===== config.mk =====
export PLATFORM = ihp-sg13g2
export DESIGN_NAME = naneye_pixel_deser
export DESIGN_NICKNAME = d
export VERILOG_FILES = /design/src/rtl/naneye_pixel_deser.sv
export SDC_FILE = /design/constraint.sdc
export NUM_CORES = 1
export LEC_CHECK = 0
export ABC_AREA = 1
export BUFFER_PORTS_ARGS = -buffer_cell sg13g2_buf_1
export CORE_AREA = 24 24 129 132
export CTS_CLUSTER_DIAMETER = 40
export DETAILED_ROUTE_END_ITERATION = 6
export DIE_AREA = 0 0 153 156
export MAX_ROUTING_LAYER = Metal4
export PLACE_DENSITY = 0.8
export SLEW_MARGIN = 20
export SYNTH_ARGS = -nofsm -noshare
export SYNTH_HDL_FRONTEND = slang
export SYNTH_SLANG_ARGS = --single-unit

===== constraint.sdc =====
create_clock -name SCLOCK -period 1.37 [get_ports SCLOCK]
set_clock_uncertainty 0.05 [all_clocks]
set_input_delay 0 -clock SCLOCK [delete_from_list [all_inputs] [get_ports SCLOCK]]
set_output_delay 0 -clock SCLOCK [all_outputs]
set_load 0.03 [all_outputs]

===== src/rtl/naneye_pixel_deser.sv =====
// NanEye pixel deserializer: assembles start/data/stop framed sensor words
// from the decoded bit stream into pixels and tracks column/row position.
module naneye_pixel_deser #(
  parameter int G_PIX_W     = 10,
  parameter int G_COLS      = 250,
  parameter int G_ROWS      = 250,
  parameter int G_CNT_W     = 8,
  parameter int G_ERR_CNT_W = 8
) (
  input  logic                   SCLOCK,
  input  logic                   RESET,
  input  logic                   ENABLE,
  input  logic                   FRAME_START,
  input  logic                   DATA_IN,
  input  logic                   DATA_EN,
  output logic [G_PIX_W-1:0]     PIXEL_DATA,
  output logic                   PIXEL_VALID,
  output logic [G_CNT_W-1:0]     COL,
  output logic [G_CNT_W-1:0]     ROW,
  output logic                   LINE_END,
  output logic                   FRAME_END,
  output logic                   ERROR_OUT,
  output logic [G_ERR_CNT_W-1:0] ERR_CNT
);

  localparam int BIT_W = (G_PIX_W > 1) ? $clog2(G_PIX_W) : 1;
  localparam logic [BIT_W-1:0]   LAST_BIT = BIT_W'(G_PIX_W - 1);
  localparam logic [G_CNT_W-1:0] LAST_COL = G_CNT_W'(G_COLS - 1);
  localparam logic [G_CNT_W-1:0] LAST_ROW = G_CNT_W'(G_ROWS - 1);

  typedef enum logic [1:0] {IDLE, HUNT, DATA, STOP} state_t;

  state_t                 state_q, state_d;
  logic [G_PIX_W-1:0]     shift_q, shift_d;
  logic [BIT_W-1:0]       bit_cnt_q, bit_cnt_d;
  // Position of the next pixel to be reported (internal, cleared per frame)
  logic [G_CNT_W-1:0]     col_q, col_d;
  logic [G_CNT_W-1:0]     row_q, row_d;
  // Registered outputs
  logic [G_PIX_W-1:0]     pix_data_q, pix_data_d;
  logic [G_CNT_W-1:0]     pix_col_q, pix_col_d;
  logic [G_CNT_W-1:0]     pix_row_q, pix_row_d;
  logic                   pix_valid_q, pix_valid_d;
  logic                   line_end_q, line_end_d;
  logic                   frame_end_q, frame_end_d;
  logic                   error_q, error_d;
  logic [G_ERR_CNT_W-1:0] err_cnt_q, err_cnt_d;
  logic                   err_event;

  // Next-state / next-output computation; restart takes priority over bits
  always_comb begin
    state_d     = state_q;
    shift_d     = shift_q;
    bit_cnt_d   = bit_cnt_q;
    col_d       = col_q;
    row_d       = row_q;
    pix_data_d  = pix_data_q;
    pix_col_d   = pix_col_q;
    pix_row_d   = pix_row_q;
    err_cnt_d   = err_cnt_q;
    pix_valid_d = 1'b0;
    line_end_d  = 1'b0;
    frame_end_d = 1'b0;
    err_event   = 1'b0;

    if (!ENABLE) begin
      // Disabled: drop any partial word silently, hold position and outputs
      state_d   = IDLE;
      bit_cnt_d = '0;
      shift_d   = '0;
    end else if (FRAME_START && state_q != IDLE) begin
      // Restart is only harmless when sitting in HUNT at the frame origin
      if (state_q != HUNT || col_q != '0 || row_q != '0) begin
        err_event = 1'b1;
      end
      state_d   = HUNT;
      col_d     = '0;
      row_d     = '0;
      bit_cnt_d = '0;
      shift_d   = '0;
    end else begin
      case (state_q)
        IDLE: begin
          if (FRAME_START) begin
            state_d = HUNT;
            col_d   = '0;
            row_d   = '0;
          end
        end
        HUNT: begin
          if (DATA_EN && DATA_IN) begin
            state_d   = DATA;
            bit_cnt_d = '0;
          end
        end
        DATA: begin
          if (DATA_EN) begin
            shift_d = {shift_q[G_PIX_W-2:0], DATA_IN};
            if (bit_cnt_q == LAST_BIT) begin
              state_d = STOP;
            end else begin
              bit_cnt_d = bit_cnt_q + BIT_W'(1);
            end
          end
        end
        STOP: begin
          if (DATA_EN) begin
            state_d = HUNT;
            if (!DATA_IN) begin
              pix_valid_d = 1'b1;
              pix_data_d  = shift_q;
              pix_col_d   = col_q;
              pix_row_d   = row_q;
              if (col_q == LAST_COL) begin
                line_end_d = 1'b1;
                col_d      = '0;
                if (row_q == LAST_ROW) begin
                  frame_end_d = 1'b1;
                  row_d       = '0;
                  state_d     = IDLE;
                end else begin
                  row_d = row_q + G_CNT_W'(1);
                end
              end else begin
                col_d = col_q + G_CNT_W'(1);
              end
            end else begin
              // Bad stop bit: discard word, position stays put
              err_event = 1'b1;
            end
          end
        end
        default: state_d = IDLE;
      endcase
    end

    error_d = err_event;
    if (err_event && err_cnt_q != '1) begin
      err_cnt_d = err_cnt_q + G_ERR_CNT_W'(1);
    end
  end

  // State and output registers with synchronous active-low reset
  always_ff @(posedge SCLOCK) begin
    if (!RESET) begin
      state_q     <= IDLE;
      shift_q     <= '0;
      bit_cnt_q   <= '0;
      col_q       <= '0;
      row_q       <= '0;
      pix_data_q  <= '0;
      pix_col_q   <= '0;
      pix_row_q   <= '0;
      pix_valid_q <= 1'b0;
      line_end_q  <= 1'b0;
      frame_end_q <= 1'b0;
      error_q     <= 1'b0;
      err_cnt_q   <= '0;
    end else begin
      state_q     <= state_d;
      shift_q     <= shift_d;
      bit_cnt_q   <= bit_cnt_d;
      col_q       <= col_d;
      row_q       <= row_d;
      pix_data_q  <= pix_data_d;
      pix_col_q   <= pix_col_d;
      pix_row_q   <= pix_row_d;
      pix_valid_q <= pix_valid_d;
      line_end_q  <= line_end_d;
      frame_end_q <= frame_end_d;
      error_q     <= error_d;
      err_cnt_q   <= err_cnt_d;
    end
  end

  assign PIXEL_DATA  = pix_data_q;
  assign PIXEL_VALID = pix_valid_q;
  assign COL         = pix_col_q;
  assign ROW         = pix_row_q;
  assign LINE_END    = line_end_q;
  assign FRAME_END   = frame_end_q;
  assign ERROR_OUT   = error_q;
  assign ERR_CNT     = err_cnt_q;

endmodule


===== ihp-sg13g2_excerpts/config.mk =====
# Some lines of ihp-sg13g2/config.mk
# The design's config.mk overrides what is set with ?=.
export DONT_USE_CELLS += \
sg13g2_lgcp_1 \
sg13g2_sighold \
sg13g2_slgcp_1 \
sg13g2_dfrbp_2
export IO_PLACER_V ?= Metal2
export IO_PLACER_H ?= Metal3
export MIN_ROUTING_LAYER    ?= Metal2
export MAX_ROUTING_LAYER    ?= Metal5

===== ihp-sg13g2_excerpts/tech.lef =====
# Some lines of ihp-sg13g2/lef/sg13g2_tech.lef
LAYER Metal2
  TYPE ROUTING ;
  DIRECTION VERTICAL ;
  PITCH 0.48 ;
  WIDTH 0.20 ;
END Metal2
LAYER Metal3
  TYPE ROUTING ;
  DIRECTION HORIZONTAL ;
  PITCH 0.42 ;
  WIDTH 0.20 ;
END Metal3
LAYER Metal4
  TYPE ROUTING ;
  DIRECTION VERTICAL ;
  PITCH 0.48 ;
  WIDTH 0.20 ;
END Metal4
LAYER Metal5
  TYPE ROUTING ;
  DIRECTION HORIZONTAL ;
  PITCH 0.42 ;
  WIDTH 0.20 ;
END Metal5
# Some lines of ihp-sg13g2/lef/sg13g2_stdcell.lef
SITE CoreSite
  CLASS CORE ;
  SIZE 0.48 BY 3.78 ;
END CoreSite

===== ihp-sg13g2_excerpts/setRC.tcl =====
# Some lines of ihp-sg13g2/setRC.tcl
# kohm/um and pF/um, for estimates until the routed wires are extracted.
set_layer_rc -layer Metal2 -resistance 2.53519E-03 -capacitance 1.69121E-04
set_layer_rc -layer Metal3 -resistance 1.54329E-03 -capacitance 1.82832E-04
set_layer_rc -layer Metal4 -resistance 6.31424E-04 -capacitance 1.66454E-04
set_layer_rc -layer Metal5 -resistance 6.84051E-04 -capacitance 8.57431E-05
set_wire_rc -signal -resistance 2.07259E-03 -capacitance 1.73072E-04
set_wire_rc -clock -resistance 2.48603E-03 -capacitance 1.44812E-04

===== ihp-sg13g2_excerpts/cells.lib =====
/* Excerpt of the cell library that the flow read, with its values unchanged. It holds, for a
   selection of cell families, the type with the most total area after synthesis (run 1). Some cells
   of the worst setup path after layout (run 1) are included. Delay tables are given for some arcs
   of that path, cut to the rows and columns near its slews and loads. Further tables are examples,
   with their first few index points only. Everything else is left out. */
/* ihp-sg13g2/lib/sg13g2_stdcell_typ_1p20V_25C.lib */
library (sg13g2_stdcell_typ_1p20V_25C) {
  delay_model : table_lookup;
  capacitive_load_unit (1,pf);
  leakage_power_unit : "1pW";
  time_unit : "1ns";
  voltage_unit : "1V";
  nom_temperature : 25;
  nom_voltage : 1.2;
  operating_conditions (sg13g2_stdcell_typ_1p20V_25C) {
    process : 1;
    temperature : 25;
    voltage : 1.2;
  }
  lu_table_template (TIMING_DELAY_7x7ds1) {
    variable_1 : input_net_transition;
    variable_2 : total_output_net_capacitance;
  }
  power_lut_template (passive_POWER_7x1ds1) {
    variable_1 : input_transition_time;
  }
  cell (sg13g2_a21oi_1) {
    area : 9.072;
    cell_leakage_power : 114.477;
    pin (Y) {
      direction : "output";
      function : "!((A1*A2)+B1)";
      timing () {
        related_pin : "A2";
        timing_sense : negative_unate;
        timing_type : combinational;
        cell_fall (TIMING_DELAY_7x7ds1) {
          index_1 ("0.0186, 0.0966");
          index_2 ("0.001, 0.0234, 0.039");
          values ( \
            "0.0437264, 0.138243, 0.202253", \
            "0.0725252, 0.175583, 0.240124" \
          );
        }
      }
    }
    pin (A1) {
      direction : "input";
      capacitance : 0.00301392;
      rise_capacitance : 0.00298592;
      fall_capacitance : 0.00304192;
    }
    pin (A2) {
      direction : "input";
      capacitance : 0.00304949;
      rise_capacitance : 0.00309582;
      fall_capacitance : 0.00300316;
    }
    pin (B1) {
      direction : "input";
      capacitance : 0.00287829;
      rise_capacitance : 0.0029488;
      fall_capacitance : 0.00280779;
    }
  }
  cell (sg13g2_buf_1) {
    area : 7.2576;
    pin (X) {
      direction : "output";
      function : "A";
      timing () {
        related_pin : "A";
        timing_sense : positive_unate;
        timing_type : combinational;
        cell_rise (TIMING_DELAY_7x7ds1) {
          index_1 ("0.0186, 0.0966, 0.174");
          index_2 ("0.001, 0.0234, 0.039");
          values ( \
            "0.0497009, 0.115315, 0.158891", \
            "0.0829743, 0.149228, 0.192875", \
            "0.103788, 0.170779, 0.214343" \
          );
        }
      }
    }
    pin (A) {
      direction : "input";
      capacitance : 0.00226339;
      rise_capacitance : 0.00229273;
      fall_capacitance : 0.00223405;
    }
  }
  cell (sg13g2_buf_8) {
    area : 23.5872;
    pin (X) {
      direction : "output";
      function : "A";
      timing () {
        related_pin : "A";
        timing_sense : positive_unate;
        timing_type : combinational;
        cell_rise (TIMING_DELAY_7x7ds1) {
          index_1 ("0.0186, 0.0966, 0.174");
          index_2 ("0.001, 0.1872");
          values ( \
            "0.0558704, 0.128711", \
            "0.0936785, 0.167695", \
            "0.118276, 0.194256" \
          );
        }
      }
    }
    pin (A) {
      direction : "input";
      capacitance : 0.00856578;
      rise_capacitance : 0.00870885;
      fall_capacitance : 0.00842272;
    }
  }
  cell (sg13g2_dfrbpq_1) {
    area : 48.9888;
    cell_leakage_power : 510.516;
    pin (Q) {
      direction : "output";
      function : "IQ";
      timing () {
        related_pin : "CLK";
        timing_sense : non_unate;
        timing_type : rising_edge;
        cell_rise (TIMING_DELAY_7x7ds1) {
          index_1 ("0.0186, 0.0966");
          index_2 ("0.001, 0.0234, 0.039");
          values ( \
            "0.156312, 0.221556, 0.264872", \
            "0.193883, 0.259702, 0.303134" \
          );
        }
      }
    }
    pin (CLK) {
      direction : "input";
      capacitance : 0.00276968;
      rise_capacitance : 0.00296935;
      fall_capacitance : 0.00253673;
      internal_power () {
        rise_power (passive_POWER_7x1ds1) {
          index_1 ("0.0186, 0.0966, 0.174");
          values ( \
            "0.0110468, 0.0106605, 0.0106869" \
          );
        }
      }
    }
    pin (D) {
      direction : "input";
      capacitance : 0.00141962;
      rise_capacitance : 0.00140953;
      fall_capacitance : 0.00142972;
    }
    pin (RESET_B) {
      direction : "input";
      capacitance : 0.00508666;
      rise_capacitance : 0.00509659;
      fall_capacitance : 0.00507838;
    }
    ff (IQ,IQN) {
      clear : "RESET_B'";
      clocked_on : "CLK";
      next_state : "D";
    }
  }
  cell (sg13g2_inv_2) {
    area : 7.2576;
    pin (Y) {
      direction : "output";
      function : "!(A)";
      timing () {
        related_pin : "A";
        timing_sense : negative_unate;
        timing_type : combinational;
        cell_fall (TIMING_DELAY_7x7ds1) {
          index_1 ("0.0186, 0.0966, 0.174");
          index_2 ("0.001, 0.0468");
          values ( \
            "0.0173028, 0.0716669", \
            "0.0342181, 0.117249", \
            "0.0429622, 0.15119" \
          );
        }
      }
    }
    pin (A) {
      direction : "input";
      capacitance : 0.00567488;
      rise_capacitance : 0.0057764;
      fall_capacitance : 0.00557335;
    }
  }
  cell (sg13g2_nand2_1) {
    area : 7.2576;
    cell_leakage_power : 81.2456;
    pin (Y) {
      direction : "output";
      function : "!(A*B)";
    }
    pin (A) {
      direction : "input";
      capacitance : 0.00288593;
      rise_capacitance : 0.00292764;
      fall_capacitance : 0.00284422;
    }
    pin (B) {
      direction : "input";
      capacitance : 0.00297812;
      rise_capacitance : 0.00309603;
      fall_capacitance : 0.0028602;
    }
  }
  cell (sg13g2_nand2_2) {
    area : 10.8864;
    pin (Y) {
      direction : "output";
      function : "!(A*B)";
      timing () {
        related_pin : "A";
        timing_sense : negative_unate;
        timing_type : combinational;
        cell_fall (TIMING_DELAY_7x7ds1) {
          index_1 ("0.0966, 0.174, 0.3294");
          index_2 ("0.001, 0.0468");
          values ( \
            "0.0486642, 0.169885", \
            "0.0604594, 0.205843", \
            "0.0763355, 0.262417" \
          );
        }
      }
    }
    pin (A) {
      direction : "input";
      capacitance : 0.00559162;
      rise_capacitance : 0.00568422;
      fall_capacitance : 0.00549903;
    }
    pin (B) {
      direction : "input";
      capacitance : 0.00571313;
      rise_capacitance : 0.00595231;
      fall_capacitance : 0.00547395;
    }
  }
  cell (sg13g2_nor2_1) {
    area : 7.2576;
    cell_leakage_power : 82.9235;
    pin (Y) {
      direction : "output";
      function : "!(A+B)";
    }
    pin (A) {
      direction : "input";
      capacitance : 0.00304068;
      rise_capacitance : 0.00301218;
      fall_capacitance : 0.00306918;
    }
    pin (B) {
      direction : "input";
      capacitance : 0.00291906;
      rise_capacitance : 0.00299277;
      fall_capacitance : 0.00284534;
    }
  }
  cell (sg13g2_nor2_2) {
    area : 10.8864;
    pin (Y) {
      direction : "output";
      function : "!(A+B)";
      timing () {
        related_pin : "B";
        timing_sense : negative_unate;
        timing_type : combinational;
        cell_rise (TIMING_DELAY_7x7ds1) {
          index_1 ("0.0186, 0.0966");
          index_2 ("0.001, 0.0234");
          values ( \
            "0.0310609, 0.0993172", \
            "0.0515849, 0.133242" \
          );
        }
      }
    }
    pin (A) {
      direction : "input";
      capacitance : 0.00580332;
      rise_capacitance : 0.0057576;
      fall_capacitance : 0.00584904;
    }
    pin (B) {
      direction : "input";
      capacitance : 0.00560432;
      rise_capacitance : 0.00575112;
      fall_capacitance : 0.00545751;
    }
  }
  cell (sg13g2_o21ai_1) {
    area : 9.072;
    cell_leakage_power : 126.64;
    pin (Y) {
      direction : "output";
      function : "!((A1+A2)*B1)";
    }
    pin (A1) {
      direction : "input";
      capacitance : 0.00337155;
      rise_capacitance : 0.00346418;
      fall_capacitance : 0.00327892;
    }
    pin (A2) {
      direction : "input";
      capacitance : 0.0033406;
      rise_capacitance : 0.00352754;
      fall_capacitance : 0.00315366;
    }
    pin (B1) {
      direction : "input";
      capacitance : 0.00320963;
      rise_capacitance : 0.00329962;
      fall_capacitance : 0.00311964;
    }
  }
}

* Word level (Yosys, flattened, before mapping)
Cells that the tools add are included.
** Cells by class
- $mul :: 0
- Div/mod/pow operators :: 0
- Magnitude comparators :: 0
- Bitwise logic cells :: 7
- Mux-type cells :: 35
- Reductions and logical operators :: 23
- Eq/ne operators :: 21
- Add/subtract/negate cells :: 4
- Shift-type cells :: 0
** Operators by type and width (number)
- 2-to-1 mux 8 bit :: 10
- one-hot mux 8 bit (2 select lines) :: 2
- adder 8 x 1 -> 8 bit, second input constant :: 3
- inequality test 3 bit, second input constant :: 7
- AND reduction 5 bit :: 4
- == test 8 bit, second input constant :: 2
- nonzero test 8 bit :: 2
- 2-to-1 mux 1 bit :: 13
- 2-to-1 mux 4 bit :: 3
- inequality test 2 bit, second input constant :: 6
- 2-to-1 mux 2 bit :: 5
- inequality test 8 bit, second input constant :: 1
- one-hot mux 2 bit (4 select lines) :: 1
- one-hot mux 4 bit (2 select lines) :: 1
- inverter 1 bit :: 7
- OR reduction 7 bit :: 1
- AND reduction 6 bit :: 1
- OR reduction 6 bit :: 1
- OR reduction 5 bit :: 1
- adder 4 x 1 -> 4 bit, second input constant :: 1
- == test 2 bit, second input constant :: 2
- == test 4 bit, second input constant :: 1
- AND reduction 2 bit :: 2
- AND reduction 4 bit :: 1
- 8 further kinds :: 12
** Storage, ports and cells
- Memory bits (read-only) :: 0
- Register bits after elaboration :: 70
- Bits in writable memories :: 0
- Output and inout bits :: 38
- Word-level logic and storage cells :: 104
- Bits in latches :: 0
- Memories kept :: 0

* Depth between registers and ports, before layout
Gate-level depths: netlist (run 1).
- Depth in word-level cells :: 7
- Mapped depth :: 11
- Mapped depth without buffers :: 11

* Worst setup path after synthesis (run 1)
Ideal clock, no wire load.
- Path type :: register to register
- Start :: reg err_cnt_q[1] (netlist: ERR_CNT[1])
- End :: reg err_cnt_q[3] (netlist: ERR_CNT[3])
- Period minus slack after synthesis :: 1.151 ns
- Arrival time :: 0.975 ns
- Library setup time :: 0.126 ns
- Data required time :: 1.194 ns
- Path buffers :: 0
- Slack :: 0.219 ns
- Stages on the path, launching flop included :: 11
- Cells stage by stage :: dfrbpq_1 -> nand2_2 -> nor2_2 -> nand2_2 -> nor2_1 -> nand2_2 -> inv_2 -> nand2_2 -> nand3_1 -> nand2_1 -> a21oi_1
** Between the ends
- Word-level cells in the longest chain between the ends :: 2
- Elaborated cells on any way between the ends :: 3
- Those cells by class :: add/sub: 1; eq/ne: 1; reduce/logical: 1
** RTL lines
- from (decl) :: RTL line 47 : logic [G_ERR_CNT_W-1:0] err_cnt_q, err_cnt_d;
- from (signal assigned) :: RTL line 172 : err_cnt_q <= err_cnt_d;
- parallel branches: the longest is 2 deep, another holds adder 8 x 1 -> 8 bit
Parallel ways; which one is timed is not known.
A chain may end at the register's enable or synchronous reset.

* Worst setup path after layout (run 1)
- Start :: reg state_q[0]
- End :: reg pix_data_q[1] (netlist: PIXEL_DATA[1])
** Between the ends
- Word-level cells in the longest chain between the ends :: 4
- Elaborated cells on any way between the ends :: 5
- Those cells by class :: eq/ne: 1; bitwise: 1; reduce/logical: 3
** RTL lines
- from (decl) :: RTL line 33 : state_t state_q, state_d;
- from (signal assigned) :: RTL line 160 : state_q <= state_d;
- nonzero test 2 bit :: RTL line 71 : end else if (FRAME_START && state_q != IDLE) begin
- logical AND 1 bit :: RTL line 71
- inverter 1 bit (no line)
- AND reduction 5 bit (no line) (*)
- to (signal assigned) :: RTL line 165 : pix_data_q <= pix_data_d;
- to (decl) :: RTL line 40 : logic [G_PIX_W-1:0] pix_data_q, pix_data_d;
Mark *: on every way between the ends. The rest lies on a longest branch, timed or not.

* The excerpt's cells in the synthesized netlist (run 1)
** Cells by type
- dfrbpq_1 :: number 70, area 3429.2 µm²
- a21oi_1 :: number 60, area 544.3 µm²
- nand2_1 :: number 48, area 348.4 µm²
- nor2_1 :: number 39, area 283.0 µm²
- o21ai_1 :: number 31, area 281.2 µm²
- nand2_2 :: number 8, area 87.1 µm²
- buf_1 :: number 8, area 58.1 µm²
- inv_2 :: number 7, area 50.8 µm²
- nor2_2 :: number 3, area 32.7 µm²
- buf_8 :: number 1, area 23.6 µm²
- other types (19) :: number 123, area 1039.7 µm²
- total :: number 398, area 6178.0 µm²

* Slew, load and delay along the final worst setup path (run 1)
Loads are pin plus wire capacitance. Wire resistance can move a delay away from a plain table lookup.
** Start of the path
- Path type :: register to register
- Launch clock arrival :: 0.3246 ns
** Arc by arc
- dfrbpq_1 :: arc CLK->Q, edges rise->rise, wire delay to the input 0.0000 ns, input transition 0.0306 ns, fanout 5, load capacitance 0.0251 pF, cell delay 0.2322 ns, arrival at the output 0.5568 ns
- nand2_2 :: arc A->Y, edges rise->fall, wire delay to the input 0.0001 ns, input transition 0.1078 ns, fanout 3, load capacitance 0.0152 pF, cell delay 0.0889 ns, arrival at the output 0.6458 ns
- nor2_2 :: arc B->Y, edges fall->rise, wire delay to the input 0.0002 ns, input transition 0.0685 ns, fanout 4, load capacitance 0.0190 pF, cell delay 0.1057 ns, arrival at the output 0.7518 ns
- inv_2 :: arc A->Y, edges rise->fall, wire delay to the input 0.0001 ns, input transition 0.0989 ns, fanout 2, load capacitance 0.0114 pF, cell delay 0.0535 ns, arrival at the output 0.8053 ns
- nor2_1 :: arc A->Y, edges fall->rise, wire delay to the input 0.0001 ns, input transition 0.0360 ns, fanout 2, load capacitance 0.0149 pF, cell delay 0.1294 ns, arrival at the output 0.9348 ns
- buf_8 :: arc A->X, edges rise->rise, wire delay to the input 0.0002 ns, input transition 0.1406 ns, fanout 8, load capacitance 0.0368 pF, cell delay 0.1220 ns, arrival at the output 1.0569 ns
- buf_1 :: arc A->X, edges rise->rise, wire delay to the input 0.0004 ns, input transition 0.0360 ns, fanout 8, load capacitance 0.0339 pF, cell delay 0.1520 ns, arrival at the output 1.2093 ns
- buf_1 :: arc A->X, edges rise->rise, wire delay to the input 0.0004 ns, input transition 0.1435 ns, fanout 3, load capacitance 0.0124 pF, cell delay 0.1293 ns, arrival at the output 1.3389 ns
- a21oi_1 :: arc A2->Y, edges rise->fall, wire delay to the input 0.0001 ns, input transition 0.0611 ns, fanout 1, load capacitance 0.0034 pF, cell delay 0.0698 ns, arrival at the output 1.4089 ns
** End of the path
- Arrival time :: 1.4089 ns
- Data required time :: 1.5271 ns
- Slack :: 0.1181 ns

==> results of run 1 <==
-- per-layer routing --
metal	GRT usage	part of all wire
Metal5	-	0
Metal4	0	0.031
Metal3	0.0963	0.42
Metal2	0.171	0.55
-- cells in the final DEF (no fill, tap or decap), drive strengths merged --
cell type	instances
nor2b	7
inv	68
a21oi	61
nand2b	2
nand2	56
and2	1
xnor2	3
buf	88
dfrbpq	70
a221oi	1
nor3	22
nor4	5
nand4	4
nand3b	1
tiehi	70
o21ai	31
nor2	42
dlygate4sd3	7
nand3	9
a21o	9
xor2	1
-- cell type report --
class | instances | area share
clock buffers | 17 | 0.0512
tie cells | 70 | 0.0664
clock inverters | 10 | 0.00711
multi-input cells | 255 | 0.299
repair buffers | 78 | 0.0851
flip-flops and latches | 70 | 0.448
inverters | 58 | 0.0429
-- final timing paths --
kind	start	end	slack, ns	cells after the start
worst min-delay path	RESET	ERR_CNT[1]	0.24	4
worst min register to register	shift_q[0]	shift_q[0]	0.25	2
worst max register to register	state_q[0]	PIXEL_DATA[1]	0.12	8
worst max-delay path	state_q[0]	PIXEL_DATA[1]	0.12	8
-- kinds of logic (layout without fill, tap and decap cells) --
| kind of cell | Yosys count | count (layout) | synth area share |
|---|---|---|---|
| simple gates | 149 | 149 | 0.204 |
| compound gates | 102 | 102 | 0.157 |
| buf+inv | 72 | 163 | 0.0737 |
| flops | 70 | 70 | 0.555 |
| xor+xnor | 4 | 4 | 0.00940 |
| other cells | 1 | 70 | 0.00117 |
-- power groups by stage --
| stage | clock (mW) | sequential, mW | combinational, mW |
|---|---|---|---|
| 2_1_floorplan | 0 | 2.81 | 0.0806 |
| 3_3_place_gp | 0 | 2.81 | 0.106 |
| 3_5_place_dp | 0 | 2.81 | 0.108 |
| 4_1_cts | 1.49 | 2.78 | 0.118 |
| 5_1_grt | 1.58 | 2.78 | 0.142 |
| 6_report | 1.46 | 2.78 | 0.125 |
-- worst max-delay path, cell delays in order (launching register included) --
cell and delay (ns):
dfrbpq_1 0.23, nand2_2 0.09, nor2_2 0.11, inv_2 0.05
nor2_1 0.13, buf_8 0.12, buf_1 0.15, buf_1 0.13
a21oi_1 0.07
-- registers in the layout (all words and copies together) (netlist names) --
name	count
row_q	8
FRAME_END	1
ERROR_OUT	1
col_q	8
PIXEL_DATA	10
LINE_END	1
PIXEL_VALID	1
shift_q	10
state_q	2
ERR_CNT	8
bit_cnt_q	4
COL	8
ROW	8
-- what timing repair did --
item | CTS | global route
endpoints found under the setup margin | 0 | 6
hold endpoints to repair | 10 | 0
setup buffers | 0 | 3
gates resized for setup | 0 | 1
hold buffers | 7 | 0
==> results.toml, run 1 <==
[floorplanning]
die_w_um = 153
die_h_um = 156
tap_cells = 0
start_util = 0.578
rows = 27
core_mm2 = 0.0107
io_pins = 44
die-area_mm2 = 0.0239

[synth]
ys_seq_area_frac = 0.555
synth.distinct_cells = 29
synthesis.area_mm2 = 0.00618
avgSynthCellArea_um2 = 15.5
ys_warn_count = 1
yosysTopAreaCellShare = 0.555
ys.flop_type = "dfrbpq_1"
yosysMostFrequentCell = "dfrbpq_1"
ys_top_cells_by_area = "dfrbpq_1 (56%), a21oi_1 (8.8%), nand2_1 (5.6%), nor2_1 (4.6%), o21ai_1 (4.6%)"
synth_seq_cells = 70
ys_top_cells_by_count = "dfrbpq_1 (70), a21oi_1 (60), inv_1 (51)"
synth_area_leader_cell = "dfrbpq_1"
netlist_instances = 398

[pwr]
p_seq_frac = 0.637
p_sw_frac = 0.149
p_per_area_mw_per_mm2 = 570
p_comb_frac = 0.029
p_sw_uw = 650
p_int_mw = 3.71
p_leak_nw = 223
vdd_drop_max_mv = 9.55
clkPwrFrac = 0.334
p_total_mw = 4.36

[run]
drv_cap = 0

[route]
num_vias = 2962
drc = 0
drt_iter0_markers = 232
ant_nets = 0
wl_um = 10600
wl_metal2_um = 5820
vias_per_cell = 5.31
wl_metal4_um = 328
drt-pass1-iter-count = 4
route.metal3.wl_um = 4500
wl_per_cell_um = 19.1

[grt]
grt_pass1_wl_um = 17700
grt_usage = 0.0898
grt_pass1_vias = 3001
overflow = 0
grt_max_degree = 17
antenna_found_initial = 0

[cts]
cts_max_level = 4
clock_latency_ns = 0.33
numCtsBuffers = 17
cts_buffer_depth = 2
clk_pin_slew_ns = 0.03
cts_root_buf = "buf_4"
cts_tree = "done"
cts.sinks = 70

[sta]
fin_crit_sh = 0.914
worst_pin_slew_ns = 0.229
finalSetupViolations = 0
fmaxAchievable_mhz = 799
finalSetupTns_ns = 0
relSlewSlack = 0.909
layout_setup_ws_ns = 0.118
hold_violations = 0
hold_ws_ns = 0.237
drv_fanout = 1
rsz0062_at_grt = "false"
drv_slew = 0
post-route-min-period_ns = 1.25

[critical_path]
cp_max_fo = 8
start_kind = "flip-flop"
arrival_ns = 1.41
worst_setup_path_end_kind = "flip-flop"
criticalPathCategory = "flip-flop to flip-flop"
required_ns = 1.53

[finish]
area.growth.synth_to_final_pct = 23.8
final_area_mm2 = 0.00765
fin_util = 0.716
n_antenna_cell = 0
finalNonFillerCells = 558
multi_input_comb_area_mm2 = 0.00229
n_fill_cell = 519
fin_nets = 556
seqCellArea_mm2 = 0.00343
layout-drive-gt1-share = 0.0806

[place]
place_inst = 521
pre_cts_slack_ns = 0.113
io_buffers = 43
postPlaceCellArea_mm2 = 0.00707
gp_congestion = 0.616
hpwl_um = 8320

[outcome]
status = "finished with violations"
violations = "max-fanout violations"

[hold_path]
hold_class = "input port to flip-flop"
No activity file was read; power rests on OpenSTA's default activity.
==> run 2, diff against run 1 <==
REMOVE_ABC_BUFFERS = 1   (was not set)
clock period = 1.4 ns   (was 1.37 ns; I/O delays follow)
==> results.toml, run 2 (same netlist as run 1, synthesis figures left out) <==
[outcome]
status = "finished with violations"
violations = "max-fanout violations"

[floorplanning]
core_mm2 = 0.0107
tap_cells = 0
die_w_um = 153
die-area_mm2 = 0.0239
die_h_um = 156
rows = 27
start_util = 0.578
io_pins = 44

[route]
drt_iter0_markers = 213
wl_per_cell_um = 19.8
drc = 0
vias_per_cell = 5.32
num_vias = 2970
wl_um = 11000
ant_nets = 0
drt-pass1-iter-count = 4

[pwr]
p_leak_nw = 224
vdd_drop_max_mv = 4.45
p_per_area_mw_per_mm2 = 559
p_total_mw = 4.27

[finish]
n_antenna_cell = 0
final_area_mm2 = 0.00764
layout.cells.most_common_list = "dfrbpq_1 (70), tiehi (70), buf_1 (64)"
multi_input_comb_area_mm2 = 0.00229
seqCellArea_mm2 = 0.00343
fin_nets = 556
fin_util = 0.715
n_fill_cell = 516
layout-drive-gt1-share = 0.0878
finalNonFillerCells = 558
area.growth.synth_to_final_pct = 23.6

[critical_path]
criticalPathCategory = "flip-flop to flip-flop"
start_kind = "flip-flop"
arrival_ns = 1.41
cp_max_fo = 6
worst_path_largest_cell_delay_ns = 0.39
cp_slowest_cell = "dlygate4sd3_1"
ff2ff_path_depth = 6
worst_setup_path_end_kind = "flip-flop"
crit_buf_inv = 3
crit_top_cell = "inv_1"
cp.depth = 6
required_ns = 1.52
worstPathCellList = "inv_1, a21oi_1, inv_1, nand3_1, dlygate4sd3_1, nor4_1"
critPathTopFamily = "buffers and inverters"

[cts]
clk_pin_slew_ns = 0.03
cts.sinks = 70
cts_max_level = 4
cts_tree = "done"
cts_buffer_depth = 2
numCtsBuffers = 17
cts_root_buf = "buf_4"
clock_latency_ns = 0.33

[sta]
fmaxAchievable_mhz = 774
hold_ws_ns = 0.255
worst_pin_slew_ns = 0.250
fin_crit_sh = 0.923
post-route-min-period_ns = 1.29
finalSetupViolations = 0
rsz0062_at_grt = "false"
drv_slew = 0
hold_violations = 0
finalSetupTns_ns = 0
relSlewSlack = 0.900
layout_setup_ws_ns = 0.107
drv_fanout = 1

[grt]
grt_usage = 0.0904
grt_pass1_vias = 2967
grt_pass1_wl_um = 17700
grt_max_degree = 17
antenna_found_initial = 0
overflow = 0

[place]
gp_congestion = 0.645
pre_cts_slack_ns = 0.115
place_inst = 521
hpwl_um = 8630
postPlaceCellArea_mm2 = 0.00705
io_buffers = 43

[hold_path]
hold_depth = 2
hold_class = "flip-flop to flip-flop"

[run]
drv_cap = 0
## run 2: worst reg2reg max path, stage delays in order, from the launching register on
cell and delay (ns):
dfrbpq_1 0.23, inv_1 0.07, a21oi_1 0.11, inv_1 0.06
nand3_1 0.06, dlygate4sd3_1 0.39, nor4_1 0.17
## run 2: power breakdown
part           switching (mW)  internal (mW)
Clock                   0.543          0.881
Sequential            0.00543           2.72
Combinational          0.0894         0.0364
Total                   0.637           3.63
## run 2: cell type report
| class | count | share of cell area |
|---|---|---|
| flip-flops and latches | 70 | 0.449 |
| multi-input cells | 255 | 0.300 |
| repair buffers | 78 | 0.0832 |
| tie cells | 70 | 0.0665 |
| clock buffers | 17 | 0.0513 |
| inverters | 58 | 0.0430 |
| clock inverters | 10 | 0.00713 |
## run 2: per-layer routing
metal	share of wire	wire, um	global-route usage	vias up
Metal1	-	-	-	1602
Metal3	0.44	4880	0.101	70
Metal2	0.52	5790	0.166	1298
Metal4	0.033	368	0.00116	0
Metal5	0	0	-	-
## run 2: worst paths after layout
kind	startpoint	endpoint	slack [ns]
setup / recovery	state_q[1]	FRAME_END	0.11
hold / removal	col_q[6]	col_q[6]	0.26
setup reg to reg	state_q[1]	FRAME_END	0.11
hold reg to reg	col_q[6]	col_q[6]	0.26
## run 2: what timing repair did
item	4_1_cts	5_1_grt
setup endpoints to repair	0	19
setup buffers	0	4
hold endpoints to repair	17	0
hold buffers	6	0
resized for setup	0	6
==> run 3, diff against run 2 <==
CORE_AREA = 24 24 134 137   (was 24 24 129 132)
DIE_AREA = 0 0 158 161   (was 0 0 153 156)
PLACE_DENSITY = 0.77   (was 0.8)
clock period = 1.06 ns   (was 1.4 ns; I/O delays follow)
==> results.toml, run 3 (same netlist as run 1, synthesis figures left out) <==
[finish]
area.growth.synth_to_final_pct = 49.1
multi_input_comb_area_mm2 = 0.00267
final_area_mm2 = 0.00921
fin_util = 0.764
n_antenna_cell = 0
layout-drive-gt1-share = 0.285
fin_nets = 654
finalNonFillerCells = 656
layout.cells.most_common_list = "buf_1 (125), tiehi (70), dfrbpq_1 (57)"
final_common_cell = "buf_1"
seqCellArea_mm2 = 0.00345
n_fill_cell = 475

[critical_path]
cp_slowest_cell = "dfrbpq_2"
cp_max_fo = 5
arrival_ns = 1.43
crit_buf_inv = 3
criticalPathCategory = "flip-flop to flip-flop"
critPathTopFamily = "simple AND/OR/NAND/NOR gates"
r2r_start = "state_q[1]"
worst-r2r-setup-slack_ns = -0.22
crit_top_cell = "nand2_2"
worst_path_largest_cell_delay_ns = 0.21
worst_setup_path_end_kind = "flip-flop"
ff2ff_path_depth = 10
reg2reg_to = "col_q[5]"
worstPathCellList = "nand2_2, buf_2, nand2_2, nor2b_2, buf_2, buf_8, nand2_2, nor2_2, nor2_1, nor3_2"
start_kind = "flip-flop"
required_ns = 1.21

[grt]
antenna_found_initial = 0
overflow = 0
grt_max_degree = 17
grt_pass1_vias = 3363
grt_pass1_wl_um = 21100
grt_usage = 0.101

[cts]
clock_latency_ns = 0.34
cts.sinks = 70
cts_buffer_depth = 2
cts_tree = "done"
cts_root_buf = "buf_4"
numCtsBuffers = 17
clk_pin_slew_ns = 0.03
cts_max_level = 4

[route]
drc = 0
wl_per_cell_um = 25.2
ant_nets = 0
vias_per_cell = 5.77
wl_um = 16500
drt_iter0_markers = 488
drt-pass1-iter-count = 5
num_vias = 3785

[hold_path]
hold_depth = 6
hp-start = "ENABLE"
hold_class = "input port to flip-flop"
whs_endpoint = "ERR_CNT[6]"

[pwr]
vdd_drop_max_mv = 6.62
p_total_mw = 5.82
p_leak_nw = 253
p_per_area_mw_per_mm2 = 632

[sta]
relSlewSlack = 0.901
finalSetupViolations = 56
drv_fanout = 1
fmaxAchievable_mhz = 781
layout_setup_ws_ns = -0.221
worst_pin_slew_ns = 0.248
hold_violations = 0
finalSetupTns_ns = -5.44
rsz0062_at_grt = "true"
fin_crit_sh = 1.21
post-route-min-period_ns = 1.28
hold_ws_ns = 0.0451
drv_slew = 0

[place]
place_inst = 596
hpwl_um = 9340
io_buffers = 43
postPlaceCellArea_mm2 = 0.00769
pre_cts_slack_ns = -0.129
gp_congestion = 0.600

[floorplanning]
io_pins = 44
start_util = 0.513
die_h_um = 161
die_w_um = 158
die-area_mm2 = 0.0254
core_mm2 = 0.0120
rows = 29
tap_cells = 0

[run]
drv_cap = 0

[outcome]
violations = "max-fanout violations, negative setup slack"
status = "finished with violations"
[run 3: cell count changes in the layout (fill, tap and decap cells not counted), sizes merged]
cell,delta
buf,+98
[run 3: worst reg2reg max path: cells and delay by family, from the launching register on]
family | cells | stage delay, ns
buf+inv | 3 | 0.30
flops | 1 | 0.21
simple gates | 7 | 0.59
[run 3: layer usage]
| metal | GRT usage | up-vias | wire length (um) |
|---|---|---|---|
| Metal5 | - | - | 0 |
| Metal4 | 0.00300 | 0 | 1570 |
| Metal3 | 0.106 | 234 | 6120 |
| Metal2 | 0.192 | 1742 | 8820 |
| Metal1 | - | 1809 | - |
[run 3: timing repair]
item	in CTS	in global routing
hold buffers	6	0
resized for setup	76	80
endpoints found under the hold margin	19	0
setup buffers	22	8
pin swaps	21	26
endpoints found under the setup margin	55	69
[run 3: final cells by class]
class	count	share of cell area
Tie cell	70	0.0552
Inverter	58	0.0400
Sequential cell	70	0.375
Clock buffer	17	0.0426
Multi-Input combinational cell	255	0.290
Timing Repair Buffer	176	0.191
Clock inverter	10	0.00591
[run 3: how the worst max path moves through the flow]
stage	start	to	slack [ns]	cells past startpoint
floorplan	state_q[1]	LINE_END	-0.89	6
global placement	state_q[0]	col_q[1]	-0.10	9
detailed placement	state_q[0]	ERR_CNT[2]	-0.13	9
CTS	state_q[1]	row_q[5]	-0.06	9
global route	col_q[5]	row_q[3]	-0.29	9
finish	state_q[1]	col_q[5]	-0.22	10
[run 3: where the power goes]
group	internal, mW	switching (mW)
Sequential	3.59	0.00636
Combinational	0.0970	0.172
Clock	1.17	0.790
Total	4.85	0.969
